### config.mk
export PLATFORM = asap7
export DESIGN_NAME = enemy_lane_ctrl_flat
export DESIGN_NICKNAME = d
export VERILOG_FILES = /design/src/rtl/enemy_lane_ctrl_if.sv /design/src/rtl/enemy_lane_ctrl.sv /design/src/flat_wrapper.sv
export SDC_FILE = /design/constraint.sdc
export NUM_CORES = 1
export LEC_CHECK = 0
export BUFFER_PORTS_ARGS = -buffer_cell BUFx2_ASAP7_75t_R
export CAP_MARGIN = 20
export CORE_ASPECT_RATIO = 1.2
export CORE_UTILIZATION = 35
export CORNER = TC
export CTS_CLUSTER_DIAMETER = 8
export CTS_CLUSTER_SIZE = 20
export DETAILED_ROUTE_END_ITERATION = 7
export GPL_TIMING_DRIVEN = 0
export MAX_ROUTING_LAYER = M5
export PLACE_DENSITY_LB_ADDON = 0.08
export SYNTH_ARGS = -nofsm -noshare
export SYNTH_HDL_FRONTEND = slang
export SYNTH_SLANG_ARGS = --single-unit
### constraint.sdc
# times in ps, capacitances in fF
create_clock -name clk -period 1040 [get_ports clk]
set_input_delay 208 -clock clk [delete_from_list [all_inputs] [get_ports clk]]
set_output_delay 208 -clock clk [all_outputs]
set_load 2 [all_outputs]
### src/rtl/enemy_lane_ctrl_if.sv
// Sprite ROM bus shared by the enemy render pipeline: registered address out, combinational colour back.
interface enemy_lane_ctrl_if #(
    parameter int unsigned ADDR_W  = 14,
    parameter int unsigned COLOR_W = 3
);
    logic [ADDR_W-1:0]  rom_addr;
    logic [COLOR_W-1:0] rom_data;

    modport master (output rom_addr, input rom_data);
    modport slave  (input rom_addr, output rom_data);
endinterface

### src/rtl/enemy_lane_ctrl.sv
// Enemy car manager: per-slot PARKED/MOVING movement, passed counting and a
// 2-stage sprite render pipeline sharing one sprite ROM.
module enemy_lane_ctrl #(
    parameter int unsigned N_ENEMY  = 4,
    parameter int unsigned SPR_W    = 80,
    parameter int unsigned SPR_H    = 121,
    parameter int unsigned H_ACTIVE = 640,
    parameter int unsigned V_ACTIVE = 480,
    parameter int unsigned Y_LIMIT  = 601,
    parameter int unsigned Y_PARK   = 620,
    parameter int unsigned STEP_W   = 4,
    parameter int unsigned ADDR_W   = 14,
    parameter int unsigned COLOR_W  = 3,
    parameter int unsigned TRANSP   = 0
) (
    input  logic                   clk,
    input  logic                   reset,
    input  logic                   move_tick,
    input  logic [N_ENEMY-1:0]     spawn,
    input  logic [10*N_ENEMY-1:0]  spawn_x,
    input  logic [10*N_ENEMY-1:0]  spawn_y,
    input  logic [STEP_W-1:0]      speed,
    input  logic                   collision,
    input  logic [9:0]             hcount,
    input  logic [9:0]             vcount,
    enemy_lane_ctrl_if.master      rom,
    output logic [COLOR_W-1:0]     pix_data,
    output logic                   pix_valid,
    output logic [10*N_ENEMY-1:0]  pos_x,
    output logic [10*N_ENEMY-1:0]  pos_y,
    output logic [N_ENEMY-1:0]     active,
    output logic                   passed_pulse,
    output logic [7:0]             passed_count
);

    localparam int unsigned PCNT_W = 4;

    typedef enum logic {
        SLOT_PARKED = 1'b0,
        SLOT_MOVING = 1'b1
    } slot_state_e;

    slot_state_e        state_q [N_ENEMY];
    slot_state_e        state_d [N_ENEMY];
    logic [9:0]         pos_x_q [N_ENEMY];
    logic [9:0]         pos_x_d [N_ENEMY];
    logic [9:0]         pos_y_q [N_ENEMY];
    logic [9:0]         pos_y_d [N_ENEMY];
    logic               passed_pulse_q, passed_pulse_d;
    logic [7:0]         passed_count_q, passed_count_d;
    logic [ADDR_W-1:0]  rom_addr_q, rom_addr_d;
    logic               hit_q, hit_d;
    logic [COLOR_W-1:0] pix_data_q, pix_data_d;
    logic               pix_valid_q, pix_valid_d;

    logic [10:0]        next_y;
    logic [PCNT_W-1:0]  park_cnt;
    logic [8:0]         cnt_sum;
    logic               win;
    logic [9:0]         dx, dy;

    always_ff @(posedge clk) begin
        if (!reset) begin
            for (int i = 0; i < N_ENEMY; i++) begin
                state_q[i] <= SLOT_PARKED;
                pos_x_q[i] <= '0;
                pos_y_q[i] <= 10'(Y_PARK);
            end
            passed_pulse_q <= 1'b0;
            passed_count_q <= '0;
            rom_addr_q     <= '0;
            hit_q          <= 1'b0;
            pix_data_q     <= '0;
            pix_valid_q    <= 1'b0;
        end else begin
            for (int i = 0; i < N_ENEMY; i++) begin
                state_q[i] <= state_d[i];
                pos_x_q[i] <= pos_x_d[i];
                pos_y_q[i] <= pos_y_d[i];
            end
            passed_pulse_q <= passed_pulse_d;
            passed_count_q <= passed_count_d;
            rom_addr_q     <= rom_addr_d;
            hit_q          <= hit_d;
            pix_data_q     <= pix_data_d;
            pix_valid_q    <= pix_valid_d;
        end
    end

    // Slot movement: spawn restarts a slot and wins over move_tick; collision freezes everything.
    always_comb begin
        park_cnt = '0;
        next_y   = '0;
        for (int i = 0; i < N_ENEMY; i++) begin
            state_d[i] = state_q[i];
            pos_x_d[i] = pos_x_q[i];
            pos_y_d[i] = pos_y_q[i];
            next_y     = {1'b0, pos_y_q[i]} + 11'(speed);
            if (!collision) begin
                if (spawn[i]) begin
                    pos_x_d[i] = spawn_x[10*i +: 10];
                    pos_y_d[i] = spawn_y[10*i +: 10];
                    state_d[i] = SLOT_MOVING;
                end else if (state_q[i] == SLOT_MOVING && move_tick) begin
                    if (next_y >= 11'(Y_LIMIT)) begin
                        pos_y_d[i] = 10'(Y_PARK);
                        state_d[i] = SLOT_PARKED;
                        park_cnt   = park_cnt + PCNT_W'(1);
                    end else begin
                        pos_y_d[i] = next_y[9:0];
                    end
                end
            end
        end
        cnt_sum        = {1'b0, passed_count_q} + 9'(park_cnt);
        passed_pulse_d = (park_cnt != '0);
        passed_count_d = (cnt_sum > 9'd255) ? 8'hFF : cnt_sum[7:0];
    end

    // Render: descending scan so the lowest hitting slot is the one left standing.
    always_comb begin
        hit_d      = 1'b0;
        rom_addr_d = rom_addr_q;
        dx         = '0;
        dy         = '0;
        win        = ({1'b0, hcount} < 11'(H_ACTIVE)) && ({1'b0, vcount} < 11'(V_ACTIVE));
        for (int i = N_ENEMY - 1; i >= 0; i--) begin
            if (win && state_q[i] == SLOT_MOVING &&
                {1'b0, hcount} >= {1'b0, pos_x_q[i]} &&
                {1'b0, hcount} <  {1'b0, pos_x_q[i]} + 11'(SPR_W) &&
                {1'b0, vcount} >= {1'b0, pos_y_q[i]} &&
                {1'b0, vcount} <  {1'b0, pos_y_q[i]} + 11'(SPR_H)) begin
                hit_d = 1'b1;
                dx    = hcount - pos_x_q[i];
                dy    = vcount - pos_y_q[i];
            end
        end
        if (hit_d) begin
            rom_addr_d = ADDR_W'(32'(dy) * SPR_W + 32'(dx));
        end
        pix_data_d  = hit_q ? rom.rom_data : '0;
        pix_valid_d = hit_q && (rom.rom_data != COLOR_W'(TRANSP));
    end

    assign rom.rom_addr   = rom_addr_q;
    assign pix_data       = pix_data_q;
    assign pix_valid      = pix_valid_q;
    assign passed_pulse   = passed_pulse_q;
    assign passed_count   = passed_count_q;

    for (genvar g = 0; g < N_ENEMY; g++) begin : g_slot_out
        assign pos_x[10*g +: 10] = pos_x_q[g];
        assign pos_y[10*g +: 10] = pos_y_q[g];
        assign active[g]         = (state_q[g] == SLOT_MOVING);
    end

endmodule

### src/flat_wrapper.sv
// flat-port wrapper written by rule: the top's interface ports become plain ports
module enemy_lane_ctrl_flat 
#(
    parameter int unsigned N_ENEMY  = 4,
    parameter int unsigned SPR_W    = 80,
    parameter int unsigned SPR_H    = 121,
    parameter int unsigned H_ACTIVE = 640,
    parameter int unsigned V_ACTIVE = 480,
    parameter int unsigned Y_LIMIT  = 601,
    parameter int unsigned Y_PARK   = 620,
    parameter int unsigned STEP_W   = 4,
    parameter int unsigned ADDR_W   = 14,
    parameter int unsigned COLOR_W  = 3,
    parameter int unsigned TRANSP   = 0
)
  (clk, reset, move_tick, spawn, spawn_x, spawn_y, speed, collision, hcount, vcount, pix_data, pix_valid, pos_x, pos_y, active, passed_pulse, passed_count, rom_rom_addr, rom_rom_data);
  enemy_lane_ctrl_if #(.ADDR_W(ADDR_W), .COLOR_W(COLOR_W)) rom_i ();
  input  logic clk;
  input  logic reset;
  input  logic move_tick;
  input  logic [N_ENEMY-1:0] spawn;
  input  logic [10*N_ENEMY-1:0] spawn_x;
  input  logic [10*N_ENEMY-1:0] spawn_y;
  input  logic [STEP_W-1:0] speed;
  input  logic collision;
  input  logic [9:0] hcount;
  input  logic [9:0] vcount;
  output logic [COLOR_W-1:0] pix_data;
  output logic pix_valid;
  output logic [10*N_ENEMY-1:0] pos_x;
  output logic [10*N_ENEMY-1:0] pos_y;
  output logic [N_ENEMY-1:0] active;
  output logic passed_pulse;
  output logic [7:0] passed_count;
  output wire logic [$bits(rom_i.rom_addr)-1:0] rom_rom_addr;
  input wire logic [$bits(rom_i.rom_data)-1:0] rom_rom_data;
  assign rom_rom_addr = rom_i.rom_addr;
  assign rom_i.rom_data = rom_rom_data;
  enemy_lane_ctrl #(.N_ENEMY(N_ENEMY), .SPR_W(SPR_W), .SPR_H(SPR_H), .H_ACTIVE(H_ACTIVE), .V_ACTIVE(V_ACTIVE), .Y_LIMIT(Y_LIMIT), .Y_PARK(Y_PARK), .STEP_W(STEP_W), .ADDR_W(ADDR_W), .COLOR_W(COLOR_W), .TRANSP(TRANSP)) u_core (.clk(clk), .reset(reset), .move_tick(move_tick), .spawn(spawn), .spawn_x(spawn_x), .spawn_y(spawn_y), .speed(speed), .collision(collision), .hcount(hcount), .vcount(vcount), .rom(rom_i), .pix_data(pix_data), .pix_valid(pix_valid), .pos_x(pos_x), .pos_y(pos_y), .active(active), .passed_pulse(passed_pulse), .passed_count(passed_count));
endmodule
==> results by group, run 1 <==
Synthesis
  • Prevailing post-synth register cell: DFFHQNx1_ASAP7_75t_R
  • Yosys top cell by area: DFFHQNx1_ASAP7_75t_R
  • Total standard cell area after synthesis: 188 um2
  • Sequential area share after synthesis: 17.4%
  • Post-synthesis register bit count: 112
  • Synth Area per Inst: 0.117 um2
  • FFs w/ async S/R, synth: 0%
  • Number of synthesis warnings: 1
  • Biggest area contributors in the synthesized netlist: DFFHQNx1_ASAP7_75t_R 17%, OA211x2_ASAP7_75t_R 7.7%, XNOR2x2_ASAP7_75t_R 6.1%
  • Distinct cells, synth: 47
  • Cells after synthesis: 1602
  • Area fraction of the dominant cell type after synthesis: 17.4%
  • Net count after synthesis: 1750

STA
  • Setup repair after global routing missed its margin: no
  • Achievable frequency: 984 MHz
  • Total of endpoints with negative setup slack in the final report: 0
  • Worst setup margin: 24.1 ps
  • Number of hold violations in the final report: 0
  • Final-report max-slew violation count: 0
  • Time the worst path needs with I/O delays and setup: 1016 ps
  • Period utilization: 97.7%
  • Slew HR: 57.3%
  • Post-Route Skew: 6.25 ps
  • Transition time at the pin with the least slew margin: 137 ps

Placement
  • Detailed placer's ending HPWL: 5160 um
  • RD Place Congestion: 0.664
  • Worst slack after detailed placement: -99.8 ps
  • Port Buf Inserts: 217

Power and ir drop
  • Cell leakage power: 188 nW
  • Worst ir drop on vdd: 0.000850 V
  • Cell-internal power: 0.267 mW
  • Sequential share of power: 32.9%
  • Sw Share: 38.2%
  • Net load switching power: 0.165 mW
  • Combinational power share: 46.4%
  • Total power per unit cell area: 2030 nW/um2
  • Fraction of power consumed by the clock network: 20.6%

Critical path
  • Crit path arrival time: 1066 ps
  • Max FO, Critical Path: 10
  • CP required: 1090 ps
  • Element type at the critical path start: input port
  • Endpoint type of the worst setup path: register
  • Register-to-register setup slack: 123 ps
  • Delay of the slowest cell on the worst path: 56 ps
  • Critical Path Slowest Stage Cell: AO32x2_ASAP7_75t_R
  • Worst setup path category: input port to register
  • Cell type with the highest occurrence count on the critical path: FAx1_ASAP7_75t_R

Floorplanning
  • Initial cell density of the core: 35.4%
  • Vertical die dimension: 27.4 um
  • Number of cell rows: 93
  • Number of ports placed on the die boundary: 226
  • Floorplan Core Area: 530 um2
  • DIE WIDTH: 23.1 um
  • Die footprint: 634 um2

Cells and area
  • Commonest cells after routing, fill and taps aside: 334 x BUFx2_ASAP7_75t_R, 203 x INVx1_ASAP7_75t_R, 128 x AO21x1_ASAP7_75t_R
  • # diodes: 0
  • Layout overhead on the synthesized area: 13.1%
  • Most common cell after layout, fill and taps aside: BUFx2_ASAP7_75t_R
  • Post-layout nets: 1982
  • Final core utilization: 40.1%
  • Layout cell share with drive strength beyond 1: 49.3%

Clocking
  • Clock insertion delay at the later pin of the skew report: 64 ps
  • CTS tree: done
  • Count of clock tree sinks: 112
  • H-tree lvl count: 3
  • TritonCTS buffer count: 9
  • Reg clk slew, reported paths: 23 ps
  • Root buffer cell: BUFx8_ASAP7_75t_R
  • Clock Path Buffers: 2

Drt
  • 1st-pass router iterations: 4
  • Routed length on M2: 2500 um
  • Routed len/inst: 3.10 um
  • Wire length on M3: 3140 um
  • 1st-iter DRT viols: 399
  • Residual DRC count: 0
  • Via/cell ratio: 8.15
  • Via total after detailed routing: 16500
  • WL M4: 421 um
  • Wire length after detailed routing: 6280 um
  • Antenna-violating nets left: 0

Global route
  • Global router's overall resource usage: 15.1%
  • Grt ovf: 0
  • Maximum number of pins on one net before global-route repair: 21
  • First-pass GRT wire length: 8990 um
  • Via count of the first global-routing pass: 14945

Job
  • Reported max-cap violation count: 0

Hold path
  • Type of the worst min-delay path: register to register

Status
  • Run status: complete, no violations
[layer usage]
layer  share of wire, %  global-route usage (%)
M7                    0                       -
M6                    0                       -
M5                  3.6                    3.11
M4                  6.7                    2.18
M3                   50                    24.5
M2                   40                    26.4
[stage by stage]
stage | cell area, um2 | power, mW | setup TNS [ps] | std cells | hold slack (ps)
finish | 212 | 0.432 | 0 | 2025 | 60.6
global route | 212 | 0.446 | 0 | 2025 | 63.1
detailed placement | 209 | 0.347 | -240 | 2005 | 59.5
global placement | 209 | 0.347 | -214 | 2005 | 58.9
floorplan | 188 | 0.305 | 0 | 1602 | 57.0
CTS | 212 | 0.433 | 0 | 2026 | 59.9
[synth_stat cells, types with 2 or more instances]
cell / number
AO211x2_ASAP7_75t_R: 6
NAND2x1_ASAP7_75t_R: 62
FAx1_ASAP7_75t_R: 33
OR3x1_ASAP7_75t_R: 56
AOI22x1_ASAP7_75t_R: 7
BUFx6f_ASAP7_75t_R: 2
OA21x2_ASAP7_75t_R: 70
AO31x2_ASAP7_75t_R: 3
OA222x2_ASAP7_75t_R: 3
AND4x1_ASAP7_75t_R: 19
AO222x2_ASAP7_75t_R: 5
OAI22x1_ASAP7_75t_R: 6
AND3x1_ASAP7_75t_R: 50
XNOR2x2_ASAP7_75t_R: 72
DFFHQNx1_ASAP7_75t_R: 112
OA31x2_ASAP7_75t_R: 16
OR5x1_ASAP7_75t_R: 8
OR4x1_ASAP7_75t_R: 25
BUFx2_ASAP7_75t_R: 118
BUFx3_ASAP7_75t_R: 6
AO21x1_ASAP7_75t_R: 128
OR3x2_ASAP7_75t_R: 2
AOI21x1_ASAP7_75t_R: 19
AOI221x1_ASAP7_75t_R: 6
AO32x1_ASAP7_75t_R: 20
INVx1_ASAP7_75t_R: 204
MAJx2_ASAP7_75t_R: 43
OR2x2_ASAP7_75t_R: 55
OAI21x1_ASAP7_75t_R: 28
AO221x1_ASAP7_75t_R: 55
OA22x2_ASAP7_75t_R: 10
XNOR2x1_ASAP7_75t_R: 2
NOR3x1_ASAP7_75t_R: 13
OA211x2_ASAP7_75t_R: 124
OA221x2_ASAP7_75t_R: 2
XOR2x2_ASAP7_75t_R: 50
AOI211x1_ASAP7_75t_R: 10
NAND3x1_ASAP7_75t_R: 4
AND5x1_ASAP7_75t_R: 3
AO22x1_ASAP7_75t_R: 24
AND2x2_ASAP7_75t_R: 75
NOR2x1_ASAP7_75t_R: 41
[final cells by class]
| cell class | instances | area, um2 |
|---|---|---|
| buffer | 126 | 9.46 |
| clock buffer | 9 | 1.57 |
| clock inverter | 7 | 1.40 |
| fill | 2888 | 318 |
| inverter | 205 | 9.00 |
| multi-input combinational | 1158 | 137 |
| sequential | 112 | 32.7 |
| tap | 186 | 5.42 |
| timing repair buffer | 222 | 16.3 |
[sequential cells by signal (all words and copies together), names as in the netlist]
register and count:
u_core.pos_y_q 40, u_core.state_q 4, u_core.pix_data 3, u_core.pos_x_q 40, u_core.hit_q 1, u_core.passed_pulse 1, u_core.rom.rom_addr 14, u_core.pix_valid 1
u_core.passed_count 8
[power groups by stage]
stage	clock network (mW)	registers, mW	logic, mW
floorplan	0	0.146	0.159
global placement	0	0.148	0.199
detailed placement	0	0.147	0.199
CTS	0.0903	0.142	0.200
global route	0.0941	0.143	0.209
finish	0.0891	0.142	0.200
[kinds of logic after synthesis]
group	after synthesis	synth area share [%]
simple gates	414	20.5
fa+ha+maj	76	6.59
xor+xnor	124	10.6
compound gates	544	35.1
flops	112	17.4
buf+inv	332	9.86
[repair_timing]
| action | in CTS | in global routing |
|---|---|---|
| setup buffers | 5 | 0 |
| endpoints found under the setup margin | 1 | 1 |
| hold buffers | 0 | 0 |
| pin swaps | 2 | 0 |
| gates resized for setup | 1 | 1 |
| cloned | 0 | 0 |
[worst max-delay path: cells and delay by family]
kind / cells / cell delay [ps]
AO/OA/AOI/OAI: 4 / 135
XOR/XNOR: 3 / 110
AND/OR/NAND/NOR: 7 / 189
buffers and inverters: 6 / 141
adder cells (fa/ha/maj): 9 / 272
[worst paths after layout]
kind | start | end | cells after the start
worst max register to register | u_core.pos_y_q[0][1] | u_core.rom.rom_addr[12] | 27
worst max-delay path | vcount[1] | u_core.rom.rom_addr[12] | 29
worst min register to register | u_core.passed_count[7] | u_core.passed_count[7] | 1
worst min-delay path | u_core.passed_count[7] | u_core.passed_count[7] | 1
Power figures use the tool's default switching activity.
==> run 2: changes to the inputs <==
- ABC_AREA: unset -> 1
==> results by group, run 2 <==
Clocking
  • Count of clock tree sinks: 112 (unchanged)
  • Hold-fix buffers at CTS: 0 (unchanged)
  • H-tree lvl count: 3 (unchanged)
  • Clock Path Buffers: 2 (unchanged)
  • CTS tree: done
  • TritonCTS buffer count: 9 (unchanged)
  • Clock insertion delay at the later pin of the skew report: 64 ps (about the same)
  • Reg clk slew, reported paths: 23 ps (about the same)
  • Root buffer cell: BUFx8_ASAP7_75t_R

STA
  • Slew HR: 59.1% (+1.8 points)
  • Post-Route Skew: 5.32 ps (-0.932 ps)
  • Final Hold Slack: 63.4 ps (+2.76 ps)
  • Total of endpoints with negative setup slack in the final report: 0 (unchanged)
  • Period utilization: 95.0% (-2.7 points)
  • Setup repair after global routing missed its margin: no
  • Transition time at the pin with the least slew margin: 131 ps (-5.63 ps)
  • Number of hold violations in the final report: 0 (unchanged)
  • Time the worst path needs with I/O delays and setup: 988 ps (-27.6 ps)
  • Achievable frequency: 1010 MHz (+2.8%)
  • Final-report max-slew violation count: 0 (unchanged)

Global route
  • Global router's overall resource usage: 13.9% (-1.2 points)
  • Via count of the first global-routing pass: 14977 (+0.21%)
  • Grt ovf: 0 (unchanged)
  • Maximum number of pins on one net before global-route repair: 21 (unchanged)
  • First-pass GRT wire length: 8860 um (-1.5%)

Floorplanning
  • Initial cell density of the core: 35.4% (-0.055 points)
  • Vertical die dimension: 28.4 um (+3.7%)
  • Number of cell rows: 97 (+4.3%)
  • Die footprint: 681 um2 (+7.5%)
  • Floorplan Core Area: 574 um2 (+8.3%)
  • DIE WIDTH: 24.0 um (+3.6%)
  • Number of ports placed on the die boundary: 226 (unchanged)

Placement
  • RD Place Congestion: 0.669 (+0.87%)
  • Cell count after placement: 2239 (+12%)
  • Detailed placer's ending HPWL: 5130 um (-0.68%)
  • Port Buf Inserts: 209 (-3.7%)

Synthesis
  • Synth Area per Inst: 0.111 um2 (-5.6%)
  • FFs w/ async S/R, synth: 0% (unchanged)
  • Distinct cells, synth: 40 (-15%)
  • Total standard cell area after synthesis: 203 um2 (+8.1%)
  • Net count after synthesis: 1984 (+13%)
  • Number of synthesis warnings: 1 (unchanged)
  • Biggest area contributors in the synthesized netlist: DFFHQNx1_ASAP7_75t_R 16%, NAND2x1_ASAP7_75t_R 8.8%, XOR2x2_ASAP7_75t_R 8.4%
  • Area fraction of the dominant cell type after synthesis: 16.1% (-1.3 points)
  • Prevailing post-synth register cell: DFFHQNx1_ASAP7_75t_R
  • Cells after synthesis: 1836 (+15%)
  • Post-synthesis register bit count: 112 (unchanged)
  • Synth top cells by count: 284 x INVx1_ASAP7_75t_R, 204 x NAND2x1_ASAP7_75t_R, 162 x NOR2x1_ASAP7_75t_R
  • Yosys top cell by area: DFFHQNx1_ASAP7_75t_R
  • Most instantiated library cell after synthesis: INVx1_ASAP7_75t_R
  • Sequential area share after synthesis: 16.1% (-1.3 points)

Hold path
  • Hold Path Stages: 2 (+1)
  • Min-delay src: u_core.hit_q
  • Type of the worst min-delay path: register to register
  • Terminating pin of the worst hold path: u_core.pix_data[1]

Power and ir drop
  • Worst ir drop on vdd: 0.00151 V (+78%)
  • Combinational power share: 49.8% (+3.4 points)
  • Cell leakage power: 196 nW (+4.2%)
  • Fraction of power consumed by the clock network: 19.7% (-0.9 points)
  • Total power per unit cell area: 2070 nW/um2 (+1.9%)
  • Net load switching power: 0.196 mW (+19%)
  • Sw Share: 41.7% (+3.5 points)
  • Sequential share of power: 30.5% (-2.4 points)
  • Cell-internal power: 0.274 mW (+2.8%)

Drt
  • Residual DRC count: 0 (unchanged)
  • Highest routing layer actually used: M5
  • Wire length on M3: 3130 um (-0.19%)
  • Routed length on M2: 2480 um (-0.64%)
  • WL M4: 298 um (-29%)
  • Via/cell ratio: 7.11 (-13%)
  • 1st-iter DRT viols: 203 (-49%)
  • Routed len/inst: 2.69 um (-13%)
  • Wire length after detailed routing: 6080 um (-3.3%)
  • Via total after detailed routing: 16043 (-2.8%)
  • 1st-pass router iterations: 4 (unchanged)
  • Antenna-violating nets left: 0 (unchanged)

Critical path
  • Element type at the critical path start: input port
  • Worst Reg2Reg Path Length in Cells: 28 (+3.7%)
  • Delay of the slowest cell on the worst path: 75 ps (+19 ps)
  • Crit path arrival time: 1037 ps (-29 ps)
  • CP required: 1089 ps (about the same)
  • Register-to-register setup slack: 170 ps (+47 ps)
  • Endpoint type of the worst setup path: register
  • Top Family by Delay on Critical Path: buffers and inverters
  • Critical Path Slowest Stage Cell: FAx1_ASAP7_75t_R
  • Max FO, Critical Path: 10 (unchanged)
  • Worst R2R End: u_core.rom.rom_addr[12]
  • Worst path buffer plus inverter count: 8 (+2)
  • Worst setup path category: input port to register
  • Cell type with the highest occurrence count on the critical path: FAx1_ASAP7_75t_R
  • Worst flop-to-flop path startpoint: u_core.pos_y_q[0][1]

Job
  • Reported max-cap violation count: 0 (unchanged)

Cells and area
  • # diodes: 0 (unchanged)
  • Most common cell after layout, fill and taps aside: BUFx2_ASAP7_75t_R
  • Layout filler cell count: 3145 (+8.9%)
  • Layout overhead on the synthesized area: 11.8%
  • Storage cell area: 32.7 um2 (unchanged)
  • Count of non-filler cells in the finished layout: 2256 (+11%)
  • Layout cell share with drive strength beyond 1: 36.3% (-13 points)
  • Post-layout nets: 2205 (+11%)
  • Area taken by multi-input logic gates: 149 um2 (+9.2%)
  • Commonest cells after routing, fill and taps aside: 287 x BUFx2_ASAP7_75t_R, 283 x INVx1_ASAP7_75t_R, 204 x NAND2x1_ASAP7_75t_R

Status
  • Run status: complete, no violations
-- run 2: cell types whose count changed in the layout (fill, tap and decap cells not counted), sizes merged, moves of 59 or more --
cell,previous run,this run
AOI21,19,130
INV,209,305
NAND2,62,210
NOR2,41,167
OA21,70,129
OA211,124,15
OAI21,28,117
-- run 2: through the flow --
step	power, mW	area [um2]	worst slack, ps	utilization [%]	setup TNS (ps)
global placement	0.383	224	-47.6	39.0	-61.7
CTS	0.474	227	25.3	39.5	0
finish	0.470	227	51.7	39.6	0
detailed placement	0.384	224	-48.7	39.0	-67.6
global route	0.488	227	18.9	39.6	0
floorplan	0.340	203	91.5	-	0
-- run 2: timing repair --
| action | in CTS | in global routing |
|---|---|---|
| setup buffers | 0 | 1 |
| gates resized for setup | 0 | 1 |
| endpoints found under the setup margin | 0 | 1 |
-- run 2: worst max path at each step --
stage,startpoint,to,slack (ps),depth (start not counted)
finish,vcount[1],u_core.rom.rom_addr[12],52,30
global route,vcount[1],u_core.rom.rom_addr[12],19,30
CTS,vcount[1],u_core.rom.rom_addr[12],25,31
detailed placement,vcount[1],u_core.rom.rom_addr[12],-49,31
global placement,vcount[1],u_core.rom.rom_addr[12],-48,31
floorplan,vcount[1],u_core.rom.rom_addr[12],91,29
-- run 2: logic make-up (layout without fill, tap and decap cells) --
kind of cell	after synthesis	count (layout)	synth area share [%]
AND/OR/NAND/NOR	586	586	27.7
AO/OA/AOI/OAI	549	549	30.3
XOR/XNOR	141	141	11.1
flip-flops	112	112	16.1
buffers and inverters	400	626	10.5
adder cells (fa/ha/maj)	48	48	4.29
-- run 2: metal layers --
metal | up-vias | GRT usage (%)
M4 | 113 | 1.88
M2 | 9018 | 23.8
M3 | 645 | 23.5
M7 | - | -
M5 | 0 | 2.29
M1 | 6267 | -
M6 | 0 | -
-- run 2: cell type report --
class	count	area share [%]
clock buffers	10	0.783
inverters	302	6.00
multi-input cells	1324	65.7
plain buffers	98	3.38
flip-flops and latches	112	14.4
repair buffers	210	6.75
clock inverters	6	0.539
well taps	194	2.49
-- run 2: power groups by stage --
| stage | combinational, mW | clock (mW) | sequential, mW |
|---|---|---|---|
| after floorplan | 0.193 | 0 | 0.148 |
| after global placement | 0.234 | 0 | 0.149 |
| after detailed placement | 0.235 | 0 | 0.149 |
| after CTS | 0.235 | 0.0946 | 0.144 |
| after global routing | 0.246 | 0.0987 | 0.144 |
| final | 0.234 | 0.0925 | 0.144 |
-- run 2: tightest hold or removal path: cells and delay by family (launching register included) --
kind,cells,cell delay [ps]
buffers and inverters,1,11
DFF,1,50
and+or+nand+nor,1,17
==> run 3: changes to the inputs <==
- PLACE_DENSITY: unset -> 0.66
- PLACE_DENSITY_LB_ADDON: 0.08 -> unset
==> results by group, run 3 (synthesized netlist as in run 2, its figures left out) <==
Status
  • Run status: complete, no violations

Floorplanning
  • Floorplan Core Area: 574 um2 (unchanged)
  • Die footprint: 681 um2 (unchanged)
  • DIE WIDTH: 24.0 um (unchanged)
  • Number of ports placed on the die boundary: 226 (unchanged)
  • Vertical die dimension: 28.4 um (unchanged)
  • Number of cell rows: 97 (unchanged)
  • Initial cell density of the core: 35.4% (unchanged)

Drt
  • Routed len/inst: 2.55 um (-5.4%)
  • 1st-pass router iterations: 4 (unchanged)
  • Via total after detailed routing: 16361 (+2.0%)
  • Residual DRC count: 0 (unchanged)
  • Antenna-violating nets left: 0 (unchanged)
  • Via/cell ratio: 7.26 (+2.1%)
  • 1st-iter DRT viols: 258 (+27%)
  • Wire length after detailed routing: 5740 um (-5.6%)

Cells and area
  • Most common cell after layout, fill and taps aside: BUFx2_ASAP7_75t_R
  • # diodes: 0 (unchanged)
  • Count of non-filler cells in the finished layout: 2253 (-0.13%)
  • Layout cell share with drive strength beyond 1: 36.1% (-0.14 points)
  • Final core utilization: 39.4% (-0.18 points)
  • Post-layout nets: 2204 (-0.045%)
  • Commonest cells after routing, fill and taps aside: 289 x BUFx2_ASAP7_75t_R, 284 x INVx1_ASAP7_75t_R, 204 x NAND2x1_ASAP7_75t_R
  • Layout overhead on the synthesized area: 11.3%

Critical path
  • Worst setup path category: input port to register
  • CP startpoint: vcount[1]
  • Cell type with the highest occurrence count on the critical path: FAx1_ASAP7_75t_R
  • Critical Path Slowest Stage Cell: FAx1_ASAP7_75t_R
  • Element type at the critical path start: input port
  • CP required: 1086 ps (-3 ps)
  • Worst flop-to-flop path startpoint: u_core.pos_y_q[0][1]
  • Max FO, Critical Path: 9 (-1)
  • Delay of the slowest cell on the worst path: 69 ps (-6 ps)
  • Endpoint type of the worst setup path: register
  • Crit path arrival time: 1047 ps (+10 ps)
  • Register-to-register setup slack: 163 ps (-7 ps)

Clocking
  • Clock Path Buffers: 2 (unchanged)
  • Root buffer cell: BUFx8_ASAP7_75t_R
  • TritonCTS buffer count: 9 (unchanged)
  • Gates resized, CTS repair: 0 (unchanged)
  • Reg clk slew, reported paths: 19 ps (-4 ps)
  • Clock insertion delay at the later pin of the skew report: 63 ps (about the same)
  • Setup Fix Bufs, Post-CTS: 0 (unchanged)
  • H-tree lvl count: 3 (unchanged)
  • CTS tree: done
  • Hold-fix buffers at CTS: 0 (unchanged)
  • Count of clock tree sinks: 112 (unchanged)

STA
  • Post-Route Skew: 5.17 ps (-0.147 ps)
  • Setup repair after global routing missed its margin: no
  • Total of endpoints with negative setup slack in the final report: 0 (unchanged)
  • Achievable frequency: 999 MHz (-1.3%)
  • Slew HR: 57.7% (-1.4 points)
  • Number of hold violations in the final report: 0 (unchanged)
  • Final-report max-slew violation count: 0 (unchanged)
  • Final Hold Slack: 66.8 ps (+3.39 ps)
  • Transition time at the pin with the least slew margin: 135 ps (+4.50 ps)
  • Period utilization: 96.2% (+1.2 points)
  • Time the worst path needs with I/O delays and setup: 1001 ps (+12.7 ps)

Global route
  • Grt ovf: 0 (unchanged)
  • M3 usage: 21.4% (-2.2 points)
  • Top Usage Layer GRT: M2
  • Maximum number of pins on one net before global-route repair: 16 (-24%)
  • Global-route M2 utilization: 22.7% (-1.2 points)
  • Global router's overall resource usage: 13.3% (-0.67 points)
  • First-pass GRT wire length: 8600 um (-2.9%)
  • Via count of the first global-routing pass: 15166 (+1.3%)
  • Routing usage on M4: 2.67% (+0.79 points)

Power and ir drop
  • Total power per unit cell area: 2040 nW/um2 (-1.5%)
  • Worst ir drop on vdd: 0.00149 V (-1.8%)
  • Cell leakage power: 195 nW (-0.44%)

Hold path
  • Type of the worst min-delay path: register to register
  • Min-delay src: u_core.rom.rom_addr[3]

Job
  • Reported max-cap violation count: 0 (unchanged)

Placement
  • Port Buf Inserts: 209 (unchanged)
  • Detailed placer's ending HPWL: 4890 um (-4.7%)
  • RD Place Congestion: 0.679 (+1.5%)
  • Cell count after placement: 2239 (unchanged)
==> run 3: cell count changes in the layout (fill, tap and decap cells not counted), moves of 2 or more <==
cell and delta:
BUFx4f_ASAP7_75t_R +3, BUFx2_ASAP7_75t_R +2, CKINVDCx8_ASAP7_75t_R -2, INVx3_ASAP7_75t_R -2
==> run 3: path summary, 6_finish.rpt <==
check	to	depth (start not counted)
setup / recovery	u_core.rom.rom_addr[12]	30
hold / removal	u_core.rom.rom_addr[3]	3
setup reg to reg	u_core.rom.rom_addr[12]	28
hold reg to reg	u_core.rom.rom_addr[3]	3
==> run 3: per-stage QoR <==
step	worst slack, ps	setup TNS, ps	area [um2]	total power, mW
final	39.0	0	226	0.462
after global routing	3.58	0	226	0.477
after global placement	-19.1	-19.1	224	0.381
after floorplan	91.5	0	203	0.340
after detailed placement	-26.1	-26.1	224	0.383
after CTS	45.6	0	226	0.462
==> run 3: report_power, final <==
part | internal (mW) | total, mW | switching, mW
Sequential | 0.136 | 0.144 | 0.00741
Clock | 0.0368 | 0.0828 | 0.0460
Combinational | 0.0999 | 0.235 | 0.135
Total | 0.273 | 0.462 | 0.188
==> run 3: layout make-up <==
type	count	area, um2
fill	2880	348
multi-input combinational	1324	149
sequential	112	32.7
timing repair buffer	209	15.2
inverter	302	13.6
buffer	98	7.67
tap	194	5.66
clock buffer	14	2.07
==> run 3: critical path: cells and delay by family <==
family,cells,cell delay [ps]
buffers and inverters,8,241
AND/OR/NAND/NOR,8,155
AO/OA/AOI/OAI,8,198
adder cells (fa/ha/maj),6,234
==> run 3: routing by layer <==
layer | up-vias | wire length, um
M1 | 6263 | -
M2 | 9077 | 2180
M3 | 899 | 2850
M4 | 122 | 505
M5 | 0 | 198
M6 | 0 | 0
M7 | - | 0
